**src/rtl/if_stage_ctrl_if.sv**
```systemverilog
// Instruction-memory fetch channel between the fetch controller and instruction memory.
// Handshake: a word transfers on any cycle where req && ready; addr must stay stable while req && !ready.
interface if_stage_ctrl_if;
  logic        req;
  logic [31:0] addr;
  logic        ready;
  logic [31:0] rdata;

  modport master (output req, output addr, input ready, input rdata);
  modport slave  (input req, input addr, output ready, output rdata);
endinterface

```
**src/rtl/if_stage_ctrl.sv**
```systemverilog
// Fetch-stage controller: owns the PC, the imem request and the IF/ID register, with a
// one-entry skid buffer so a word returned during a stall is parked rather than refetched.
module if_stage_ctrl #(
  parameter logic [31:0] RESET_PC  = 32'h0000_0000,
  parameter logic [31:0] NOP_INSTR = 32'h0000_0013
) (
  input  logic                  clk,
  input  logic                  rst_n,
  input  logic                  pc_write,
  input  logic                  ifid_write,
  input  logic                  branch_taken,
  input  logic [31:0]           branch_target,
  if_stage_ctrl_if.master       imem,
  output logic [31:0]           ifid_pc,
  output logic [31:0]           ifid_instr,
  output logic                  ifid_valid,
  output logic                  fetch_stall,
  output logic [1:0]            state_dbg
);

  typedef enum logic [1:0] {
    BOOT = 2'd0,
    RUN  = 2'd1,
    HELD = 2'd2
  } state_t;

  state_t      state;
  logic [31:0] pc;
  logic        req_q;
  logic [31:0] skid_pc;
  logic [31:0] skid_instr;

  logic stall;
  logic fetch_done;

  // The hazard unit drives both enables together; either one low is a stall.
  assign stall      = !pc_write || !ifid_write;
  assign fetch_done = req_q && imem.ready;

  assign imem.req    = req_q;
  assign imem.addr   = pc;
  assign fetch_stall = (state == RUN) && !imem.ready;
  assign state_dbg   = state;

  always_ff @(posedge clk) begin
    if (!rst_n) begin
      state      <= BOOT;
      pc         <= RESET_PC;
      req_q      <= 1'b0;
      ifid_pc    <= 32'h0;
      ifid_instr <= NOP_INSTR;
      ifid_valid <= 1'b0;
      skid_pc    <= 32'h0;
      skid_instr <= 32'h0;
    end else if (branch_taken) begin
      // Redirect squashes IF/ID, the skid and any word returning this cycle.
      state      <= RUN;
      pc         <= branch_target;
      req_q      <= 1'b1;
      ifid_pc    <= 32'h0;
      ifid_instr <= NOP_INSTR;
      ifid_valid <= 1'b0;
      skid_pc    <= 32'h0;
      skid_instr <= 32'h0;
    end else begin
      case (state)
        BOOT: begin
          state <= RUN;
          req_q <= 1'b1;
        end
        RUN: begin
          if (stall) begin
            if (fetch_done) begin
              // Park the returned word and move on so it is never fetched twice.
              skid_pc    <= pc;
              skid_instr <= imem.rdata;
              pc         <= pc + 32'd4;
              req_q      <= 1'b0;
              state      <= HELD;
            end
          end else if (fetch_done) begin
            ifid_pc    <= pc;
            ifid_instr <= imem.rdata;
            ifid_valid <= 1'b1;
            pc         <= pc + 32'd4;
          end else begin
            ifid_instr <= NOP_INSTR;
            ifid_valid <= 1'b0;
          end
        end
        HELD: begin
          if (!stall) begin
            ifid_pc    <= skid_pc;
            ifid_instr <= skid_instr;
            ifid_valid <= 1'b1;
            req_q      <= 1'b1;
            state      <= RUN;
          end
        end
        default: begin
          state <= BOOT;
          req_q <= 1'b0;
        end
      endcase
    end
  end

endmodule

```
**src/flat_wrapper.sv**
```systemverilog
// flat-port wrapper written by rule: the top's interface ports become plain ports
module if_stage_ctrl_flat 
#(
  parameter logic [31:0] RESET_PC  = 32'h0000_0000,
  parameter logic [31:0] NOP_INSTR = 32'h0000_0013
)
  (clk, rst_n, pc_write, ifid_write, branch_taken, branch_target, ifid_pc, ifid_instr, ifid_valid, fetch_stall, state_dbg, imem_req, imem_addr, imem_ready, imem_rdata);
  if_stage_ctrl_if imem_i ();
  input  logic clk;
  input  logic rst_n;
  input  logic pc_write;
  input  logic ifid_write;
  input  logic branch_taken;
  input  logic [31:0] branch_target;
  output logic [31:0] ifid_pc;
  output logic [31:0] ifid_instr;
  output logic ifid_valid;
  output logic fetch_stall;
  output logic [1:0] state_dbg;
  output wire logic [$bits(imem_i.req)-1:0] imem_req;
  output wire logic [$bits(imem_i.addr)-1:0] imem_addr;
  input wire logic [$bits(imem_i.ready)-1:0] imem_ready;
  input wire logic [$bits(imem_i.rdata)-1:0] imem_rdata;
  assign imem_req = imem_i.req;
  assign imem_addr = imem_i.addr;
  assign imem_i.ready = imem_ready;
  assign imem_i.rdata = imem_rdata;
  if_stage_ctrl #(.RESET_PC(RESET_PC), .NOP_INSTR(NOP_INSTR)) u_core (.clk(clk), .rst_n(rst_n), .pc_write(pc_write), .ifid_write(ifid_write), .branch_taken(branch_taken), .branch_target(branch_target), .imem(imem_i), .ifid_pc(ifid_pc), .ifid_instr(ifid_instr), .ifid_valid(ifid_valid), .fetch_stall(fetch_stall), .state_dbg(state_dbg));
endmodule
```
**config.mk**
```make
export PLATFORM = ihp-sg13g2
export DESIGN_NAME = if_stage_ctrl_flat
export DESIGN_NICKNAME = d
export VERILOG_FILES = /design/src/rtl/if_stage_ctrl_if.sv /design/src/rtl/if_stage_ctrl.sv /design/src/flat_wrapper.sv
export SDC_FILE = /design/constraint.sdc
export NUM_CORES = 1
export LEC_CHECK = 0
export BUFFER_PORTS_ARGS = -buffer_cell sg13g2_buf_2
export CAP_MARGIN = 20
export CORE_MARGIN = 25
export CORE_UTILIZATION = 41
export DETAILED_ROUTE_END_ITERATION = 16
export SLEW_MARGIN = 20
export SYNTH_ARGS = -nofsm -noshare
export SYNTH_HDL_FRONTEND = slang
export SYNTH_SLANG_ARGS = --single-unit
```
**constraint.sdc**
```tcl
create_clock -name clk -period 2 [get_ports clk]
set_input_delay 0.2 -clock clk [delete_from_list [all_inputs] [get_ports clk]]
set_output_delay 0.2 -clock clk [all_outputs]
set_load 0.02 [all_outputs]
```
==> results of run 1 <==
## cell type report
class	instances	area share, %
tie	163	6.121
clock buffer	49	7.783
sequential	163	41.32
inverter	7	0.1971
timing repair buffer	312	15.25
clock inverter	3	0.08449
multi-input combinational	602	29.25
## cell families after synthesis
kind of cell	synth area share, %
AO/OA/AOI/OAI	11.62
XOR/XNOR	2.829
buffers and inverters	5.002
flip-flops	55.59
multiplexers	3.663
other	0.05052
AND/OR/NAND/NOR	21.25
## where the power goes
group	switching, uW	total (uW)	internal, uW
combinational	302	518	216
clock	1080	3460	2380
sequential	60.3	4570	4510
total	1440	8540	7100
## worst max-delay path, delay by kind of cell, from the launching register on
family	cells	cell delay, ns
buffers and inverters	3	0.59
AND/OR/NAND/NOR	3	0.47
AO/OA/AOI/OAI	1	0.26
flip-flops	1	0.24
## per-stage QoR
step / util (%) / total power [uW]
finish: 55.88 / 8542
global route: 55.88 / 8817
CTS: 55.51 / 8581
detailed placement: 49.69 / 5076
global placement: 49.69 / 5071
floorplan: - / 4868
## worst min path at each step
stage	startpoint	to	cells past startpoint
final	branch_target[26]	u_core.imem.addr[26]	3
after global routing	branch_target[23]	u_core.imem.addr[23]	3
after detailed placement	u_core.skid_pc[15]	u_core.skid_pc[15]	2
after CTS	imem_rdata[29]	u_core.skid_instr[29]	3
after global placement	u_core.skid_pc[14]	u_core.skid_pc[14]	2
after floorplan	u_core.skid_pc[31]	u_core.skid_pc[31]	2
## layout by cell type (no fill, tap or decap), types with 2 or more instances in the layout
cell type	synthesis	final
and3_1	2	2
and2_1	5	5
dfrbpq_1	163	163
nand2b_1	4	4
and4_1	3	3
buf_1	71	97
o21ai_1	31	31
a21o_1	2	2
nor3_1	70	70
buf_4	6	3
xnor2_1	20	20
buf_8	1	33
tiehi	1	163
nand4_1	6	6
nor2b_1	5	5
buf_2	6	174
a21oi_1	101	101
dlygate4sd3_1	0	38
buf_16	0	16
nor4_1	12	12
nand3_1	12	12
xor2_1	8	8
inv_1	7	10
nor2_1	107	107
mux2_1	29	29
a221oi_1	30	30
nand2_1	151	151
## layer usage
metal	global-route usage, %	share of wire [%]
Metal4	0	1.8
Metal5	0	0.051
Metal2	19.71	54
Metal3	12.67	45
## synthesized netlist by cell type (all sizes together)
master,number
a21o,2
a21oi,101
a221oi,30
a22oi,1
and2,5
and3,2
and4,3
buf,84
dfrbpq,163
inv,7
mux2,29
nand2,151
nand2b,4
nand3,12
nand3b,1
nand4,6
nor2,107
nor2b,5
nor3,70
nor4,13
o21ai,31
or2,1
tiehi,1
xnor2,20
xor2,8
## state kept, by name, summed over array words and instances, names as in the netlist
name / flops
u_core.ifid_pc: 32
u_core.imem.addr: 32
u_core.ifid_valid: 1
u_core.state_dbg: 2
u_core.skid_pc: 32
u_core.ifid_instr: 32
u_core.skid_instr: 32
==> flow_metrics.env, run 1 <==
export IMPL_outcome="finished, violations left"
export IMPL_violations="fanout limit"
export IMPL_yosysTopAreaCell="dfrbpq_1"
export IMPL_clock_sinks=163
export IMPL_die_h_um=237.2
export IMPL_end_kind="register"
export IMPL_drc=0
export IMPL_clkSlewWorstSetupHoldPaths_ns=0.03
export IMPL_crit_path_max_incr_delay_ns=0.29
export IMPL_grt_overflow_total=0
export IMPL_worstReg2RegEnd="u_core.ifid_instr[30]"
export IMPL_start_util_pct=41.54
export IMPL_taps=0
export IMPL_r2r_slack_ns=0.32
export IMPL_synth_top_cell_area_share_pct=55.59
export IMPL_wirelength_um=33180
export IMPL_ff2ff_path_depth=7
export IMPL_slew_headroom_pct=78.78
export IMPL_grt_pass1_wl_um=50890
export IMPL_setup_ws_ns=0.3157
export IMPL_first_pass_iters=4
export IMPL_dpl_hpwl_um=26010
export IMPL_worst_path_max_delay_cell="nand2b_1"
export IMPL_dr_wl_metal4_um=583
export IMPL_setup_viol=0
export IMPL_drt_iter0_markers=385
export IMPL_min_period_ns=1.684
export IMPL_tns_ns=0
export IMPL_drv_cap=0
export IMPL_final_seq_area_um2=7985
export IMPL_fin_nets=1368
export IMPL_hold_class="input pin to register"
export IMPL_syn_area_um2=14360
export IMPL_hold_buffers=30
export IMPL_p_leak_uw=1.059
export IMPL_layoutNonFillerInstCount=1299
export IMPL_vdd_ir_drop_max_v=0.008006
export IMPL_crit_path_end="u_core.ifid_instr[30]"
export IMPL_synth_seq_cells=163
export IMPL_fin_area_um2=19330
export IMPL_powerDensity_nw_per_um2=442.0
export IMPL_fmax_ghz=0.5937
export IMPL_clock_latency_ns=0.38
export IMPL_worstSetupPathType="register to register"
export IMPL_drv_fanout=1
export IMPL_n_antenna_cell=0
export IMPL_dp_slack_ns=0.2523
export IMPL_synth_area_leaders="dfrbpq_1 56%, nand2_1 7.6%, a21oi_1 6.4%"
export IMPL_fin_crit_sh_pct=84.22
export IMPL_synthCells=857
export IMPL_antenna_found_initial=0
export IMPL_fin_skew_ns=0.01914
export IMPL_hold_violations=0
export IMPL_viasPerCell=5.348
export IMPL_path_cells="buf_1, nand2b_1, a21oi_1, buf_1, buf_1, nor2_1, nor3_1"
export IMPL_grt_max_degree=17
export IMPL_cts_max_level=5
export IMPL_post_dp_cell_area_um2=17190
export IMPL_postSynthAreaPerCell_um2=16.76
export IMPL_clock_path_buffers=3
export IMPL_core_area_um2=34580
export IMPL_whs_ns=0.03087
export IMPL_place_inst=1209
export IMPL_gr_usage_all_layers_pct=7.911
export IMPL_antenna_left=0
export IMPL_required_ns=2.24
export IMPL_postCtsResizedCells=0
export IMPL_worstReg2RegStart="u_core.state_dbg[0]"
export IMPL_gp_congestion=0.5184
export IMPL_cts_root_buf="buf_8"
export IMPL_worstPathMaxFanout=8
export IMPL_synth_cell_type_count=29
export IMPL_multi_input_area_um2=5654
export IMPL_area_growth_syn_to_layout_pct=34.55
export IMPL_vias=6947
export IMPL_path_common_cell="buf_1"
export IMPL_die_w_um=237.2
export IMPL_dieArea_um2=56250
export IMPL_yosysWarningCount=1
export IMPL_tightest_slew_ns=0.5321
export IMPL_ys_seq_area_share_pct=55.59
export IMPL_ios=171
export IMPL_io_buffer_count=170
export IMPL_fill_cells=1937
export IMPL_drive_gt1_share_pct=17.47
export IMPL_routedWlPerCell_um=25.55
export IMPL_cp_startpoint="u_core.state_dbg[0]"
export IMPL_cp_start_kind="register"
export IMPL_row_count=49
export IMPL_cts_setup_buffers=0
export IMPL_grt_pass1_vias=7415
export IMPL_grt_setup_unrepaired="no"
export IMPL_maxSlewViolCount=0
export IMPL_cts_tree="done"
export IMPL_metal2Wirelength_um=17770
export IMPL_numCtsBuffers=49
export IMPL_wl_metal3_um=14820
export IMPL_crit_arrival_ns=1.92
(Power assumes the default switching activity.)
==> run 2: changes to the inputs <==
ABC_AREA = 1   (was not set)
PLACE_DENSITY = 0.66   (was not set)
clock period = 1.4 ns   (was 2 ns; I/O delays follow)
==> flow_metrics.env, run 2 <==
export IMPL_gp_congestion=0.5635
export IMPL_slew_headroom_pct=91.11
export IMPL_clock_latency_ns=0.38
export IMPL_drv_cap=0
export IMPL_most_common_layout_cells="199 x buf_2, 195 x a21oi_1, 163 x tiehi"
export IMPL_hold_violations=0
export IMPL_powerDensity_nw_per_um2=607.1
export IMPL_path_cells="nand2_2, nor3_2, nand4_1, nor3_2, nand4_1, nor3_2, nand4_1, nor3_2, nand3_1, nor3_2, nand3_1, nor3_2, nand2_2, nand2_2, nand3_1, a21oi_1"
export IMPL_clock_sinks=163
export IMPL_worstReg2RegStart="u_core.imem.addr[3]"
export IMPL_violations="fanout limit, setup timing"
export IMPL_taps=0
export IMPL_routedWlPerCell_um=23.25
export IMPL_min_period_ns=2.142
export IMPL_ys_seq_area_share_pct=57.37
export IMPL_clock_path_buffers=3
export IMPL_io_buffer_count=170
export IMPL_start_util_pct=41.85
export IMPL_die_w_um=234.3
export IMPL_grt_pass1_wl_um=50130
export IMPL_vdd_ir_drop_max_v=0.01067
export IMPL_fill_cells=1772
export IMPL_synth_seq_cells=163
export IMPL_core_area_um2=33270
export IMPL_path_common_cell="nor3_2"
export IMPL_synth_top_cell_area_share_pct=57.37
export IMPL_multi_input_area_um2=4872
export IMPL_yosys_top_cells_count="197 x a21oi_1, 163 x dfrbpq_1, 137 x o21ai_1"
export IMPL_area_growth_syn_to_layout_pct=44.57
export IMPL_synthFlopType="dfrbpq_1"
export IMPL_drive_gt1_share_pct=20.92
export IMPL_maxSlewViolCount=0
export IMPL_antenna_left=0
export IMPL_sw_frac_of_total_pct=16.72
export IMPL_combPwrFrac_pct=6.4
export IMPL_seq_power_share_pct=53.1
export IMPL_ios=171
export IMPL_first_pass_iters=4
export IMPL_cts_max_level=5
export IMPL_fin_crit_sh_pct=153.0
export IMPL_crit_arrival_ns=2.39
export IMPL_postSynthAreaPerCell_um2=16.15
export IMPL_yosysTopAreaCell="dfrbpq_1"
export IMPL_cp_start_kind="register"
export IMPL_gr_usage_all_layers_pct=7.923
export IMPL_numCtsBuffers=49
export IMPL_final_seq_area_um2=7994
export IMPL_ff2ff_path_depth=16
export IMPL_row_count=48
export IMPL_p_sw_uw=2043
export IMPL_drv_fanout=1
export IMPL_fin_nets=1488
export IMPL_yosysMostFrequentCell="a21oi_1"
export IMPL_drc=0
export IMPL_dp_slack_ns=-0.7449
export IMPL_hold_depth=3
export IMPL_worstPathMaxFanout=3
export IMPL_intPower_uw=10180
export IMPL_grt_pass1_vias=7691
export IMPL_p_leak_uw=0.9484
export IMPL_r2r_slack_ns=-0.74
export IMPL_layout_commonest_cell="buf_2"
export IMPL_worstSetupPathType="register to register"
export IMPL_clkSlewWorstSetupHoldPaths_ns=0.03
export IMPL_grt_overflow_total=0
export IMPL_worstReg2RegEnd="u_core.imem.addr[31]"
export IMPL_die_h_um=234.3
export IMPL_dieArea_um2=54880
export IMPL_grt_max_degree=17
export IMPL_holdPathEnd="u_core.imem.addr[19]"
export IMPL_grt_setup_unrepaired="yes"
export IMPL_setup_viol=17
export IMPL_worst_path_max_delay_cell="dfrbpq_2"
export IMPL_n_antenna_cell=0
export IMPL_cts_tree="done"
export IMPL_wirelength_um=33020
export IMPL_yosysWarningCount=1
export IMPL_tns_ns=-7.175
export IMPL_metal2Wirelength_um=16870
export IMPL_antenna_found_initial=0
export IMPL_required_ns=1.64
export IMPL_cts_root_buf="buf_8"
export IMPL_worstHoldStart="rst_n"
export IMPL_setup_ws_ns=-0.7415
export IMPL_fin_skew_ns=0.02247
export IMPL_crit_path_max_incr_delay_ns=0.18
export IMPL_drt_iter0_markers=319
export IMPL_synthCells=862
export IMPL_hold_class="input pin to register"
export IMPL_dpl_hpwl_um=25450
export IMPL_viasPerCell=5.258
export IMPL_outcome="finished, violations left"
export IMPL_power_share_clock_pct=40.5
export IMPL_syn_area_um2=13920
export IMPL_end_kind="register"
export IMPL_vias=7466
export IMPL_synth_cell_type_count=26
export IMPL_fmax_ghz=0.4670
export IMPL_wl_metal3_um=15250
export IMPL_synth_area_leaders="dfrbpq_1 57%, a21oi_1 13%, o21ai_1 8.9%"
export IMPL_dr_wl_metal4_um=881
export IMPL_tightest_slew_ns=0.2230
run 2: layout make-up:
class,instances,area share (%)
tie cells,163,5.878
multi-input cells,522,24.20
flip-flops and latches,163,39.72
repair buffers,410,19.57
clock buffers,50,7.509
inverters,109,3.038
clock inverters,3,0.08113
run 2: critical path, delay by kind of cell (launching register included):
family / cells / cell delay [ns]
DFF: 1 / 0.18
and+or+nand+nor: 15 / 1.78
AOI/OAI and AO/OA: 1 / 0.07
run 2: timing repair:
item	in CTS	in global routing
hold buffers	46	1
hold endpoints to repair	61	1
endpoints found under the setup margin	27	142
pin swaps	1	7
gates resized for setup	6	35
setup buffers	9	24
run 2: power groups by stage:
stage | combinational [uW] | sequential, uW | clock, uW
2_1_floorplan | 301 | 6590 | 0
3_3_place_gp | 647 | 6540 | 0
3_5_place_dp | 654 | 6540 | 0
4_1_cts | 744 | 6490 | 5020
5_1_grt | 866 | 6490 | 5250
6_report | 782 | 6490 | 4950
run 2: cell families after synthesis:
kind of cell | Yosys count | share of synthesized area, %
AOI/OAI and AO/OA | 392 | 26.37
xor gates and xnor gates | 5 | 0.5214
and+or+nand+nor | 125 | 7.730
DFF | 163 | 57.37
other | 1 | 0.05214
buffers and inverters | 176 | 7.964
run 2: worst max path at each step:
stage,from,endpoint,slack (ns),cells after the start
finish,u_core.imem.addr[3],u_core.imem.addr[31],-0.74,16
global route,u_core.imem.addr[3],u_core.imem.addr[31],-0.89,16
CTS,u_core.imem.addr[3],u_core.imem.addr[31],-0.74,16
detailed placement,u_core.imem.addr[3],u_core.imem.addr[28],-0.74,16
global placement,u_core.imem.addr[3],u_core.imem.addr[29],-0.67,17
floorplan,u_core.imem.addr[2],u_core.imem.addr[30],-0.85,16
run 2: through the flow:
stage	hold WS, ns	instances	instance area, um2	power (uW)	utilization (%)
2_1_floorplan	0.2440	1024	15110	6886	-
3_3_place_gp	0.2761	1297	17490	7183	52.57
3_5_place_dp	0.2812	1298	17500	7192	52.59
4_1_cts	0.0005171	1405	19850	12250	59.68
5_1_grt	0.004149	1420	20130	12610	60.50
6_report	0.01936	1420	20130	12220	60.50
run 2: per-layer routing:
| layer | up-vias | GRT usage (%) | share of wire (%) |
|---|---|---|---|
| Metal3 | 136 | 13.22 | 46 |
| Metal1 | 4050 | - | - |
| Metal5 | - | 0 | 0.073 |
| Metal2 | 3275 | 18.81 | 51 |
| Metal4 | 5 | 0.2470 | 2.7 |
==> run 3: changes to the inputs <==
CORE_UTILIZATION = 35   (was 41)
GPL_TIMING_DRIVEN = 0   (was not set)
PLACE_DENSITY = not set   (was 0.66)
SLEW_MARGIN = not set   (was 20)
==> flow_metrics.env, run 3 (same netlist as run 2, synthesis figures left out) <==
export IMPL_fin_skew_ns=0.005553
export IMPL_most_common_layout_cells="201 x buf_2, 196 x a21oi_1, 163 x tiehi"
export IMPL_grt_use_metal3_pct=13.60
export IMPL_taps=0
export IMPL_fmax_ghz=0.4372
export IMPL_io_buffer_count=168
export IMPL_ff2ff_path_depth=19
export IMPL_grt_overflow_total=0
export IMPL_area_growth_syn_to_layout_pct=45.68
export IMPL_ios=171
export IMPL_vias=7821
export IMPL_viasPerCell=5.555
export IMPL_setup_viol=16
export IMPL_crit_arrival_ns=2.53
export IMPL_setup_ws_ns=-0.8871
export IMPL_first_pass_iters=4
export IMPL_cts_root_buf="buf_8"
export IMPL_use_metal2_pct=20.41
export IMPL_post_dp_cell_area_um2=17120
export IMPL_maxSlewViolCount=0
export IMPL_hold_violations=0
export IMPL_layoutNonFillerInstCount=1408
export IMPL_layout_commonest_cell="buf_2"
export IMPL_end_kind="register"
export IMPL_routedWlPerCell_um=28.48
export IMPL_dpl_hpwl_um=30700
export IMPL_start_util_pct=35.64
export IMPL_cts_max_level=5
export IMPL_vdd_ir_drop_max_v=0.01895
export IMPL_clock_sinks=163
export IMPL_grt_pass1_vias=7873
export IMPL_fin_area_um2=20280
export IMPL_grt_pass1_wl_um=58460
export IMPL_numCtsBuffers=49
export IMPL_place_inst=1259
export IMPL_drv_cap=0
export IMPL_slew_headroom_pct=90.08
export IMPL_n_antenna_cell=0
export IMPL_grt_max_degree=17
export IMPL_cts_tree="done"
export IMPL_die_w_um=249.4
export IMPL_tightest_slew_ns=0.2488
export IMPL_core_area_um2=39060
export IMPL_hold_class="input pin to register"
export IMPL_dieArea_um2=62220
export IMPL_gp_congestion=0.5560
export IMPL_antenna_left=0
export IMPL_min_period_ns=2.287
export IMPL_gr_usage_metal4_pct=0.08376
export IMPL_required_ns=1.64
export IMPL_outcome="finished, violations left"
export IMPL_row_count=52
export IMPL_fin_nets=1476
export IMPL_tns_ns=-8.471
export IMPL_drive_gt1_share_pct=22.59
export IMPL_dp_slack_ns=-1.447
export IMPL_drt_iter0_markers=398
export IMPL_r2r_slack_ns=-0.89
export IMPL_violations="fanout limit, setup timing"
export IMPL_cp_start_kind="register"
export IMPL_gr_usage_all_layers_pct=8.352
export IMPL_hold_depth=3
export IMPL_clkSlewWorstSetupHoldPaths_ns=0.03
export IMPL_grt_setup_unrepaired="yes"
export IMPL_antenna_found_initial=0
export IMPL_fin_crit_sh_pct=163.4
export IMPL_clock_latency_ns=0.37
export IMPL_die_h_um=249.4
export IMPL_wirelength_um=40090
export IMPL_worstPathMaxFanout=3
export IMPL_drc=0
export IMPL_clock_path_buffers=3
export IMPL_powerDensity_nw_per_um2=606.1
export IMPL_drv_fanout=1
export IMPL_p_leak_uw=1.297
export IMPL_worstSetupPathType="register to register"
export IMPL_busiest_layer="Metal2"
-- run 3: repair_timing --
item                       4_1_cts  5_1_grt
pin swaps                       12       17
hold buffers                    54        1
setup endpoints to repair      142      127
cloned                           0        0
gates resized for setup         60       52
hold endpoints to repair        62        1
setup buffers                   46       33
-- run 3: path summary, 6_finish.rpt --
path	startpoint	end
worst min register to register	u_core.skid_instr[18]	u_core.skid_instr[18]
worst min-delay path	imem_rdata[4]	u_core.skid_instr[4]
worst max register to register	u_core.imem.addr[2]	u_core.imem.addr[31]
worst max-delay path	u_core.imem.addr[2]	u_core.imem.addr[31]
-- run 3: stage by stage --
step	util (%)	total power, uW	hold WS [ns]
2_1_floorplan	-	6886	0.2440
3_3_place_gp	42.59	7153	0.2759
3_5_place_dp	43.84	7200	0.2790
4_1_cts	51.01	12280	0.001658
5_1_grt	51.92	12630	0.005396
6_report	51.92	12290	0.02060
-- run 3: per-layer routing --
layer	wire [um]	vias to the layer above
Metal1	-	4046
Metal2	21100	3575
Metal3	17870	198
Metal4	1117	2
Metal5	1	-
-- run 3: layout make-up --
cell class | count | area, um2
Clock buffer | 50 | 1511
Multi-Input combinational cell | 522 | 4873
Clock inverter | 3 | 16.33
Sequential cell | 163 | 7994
Inverter | 109 | 622.3
Tie cell | 163 | 1183
Fill cell | 2258 | 18780
Buffer | 67 | 573.4
Timing Repair Buffer | 331 | 3507
-- run 3: power by group --
| group | total, uW | internal [uW] | switching, uW |
|---|---|---|---|
| Clock | 4980 | 3400 | 1580 |
| Sequential | 6510 | 6440 | 68.4 |
| Combinational | 803 | 331 | 472 |
-- run 3: critical path, stage by stage, from the launching register on --
cell,delay (ns)
dfrbpq_2,0.19
nand2_2,0.06
nor3_2,0.09
nand4_1,0.17
nor3_2,0.12
nand4_1,0.11
buf_2,0.11
nor3_2,0.09
nand4_1,0.12
buf_2,0.12
nor3_2,0.09
nand3_1,0.14
nor3_2,0.10
nand3_1,0.11
buf_2,0.11
nor3_2,0.15
nand2_2,0.10
nand2_2,0.04
nand3_1,0.07
a21oi_1,0.07
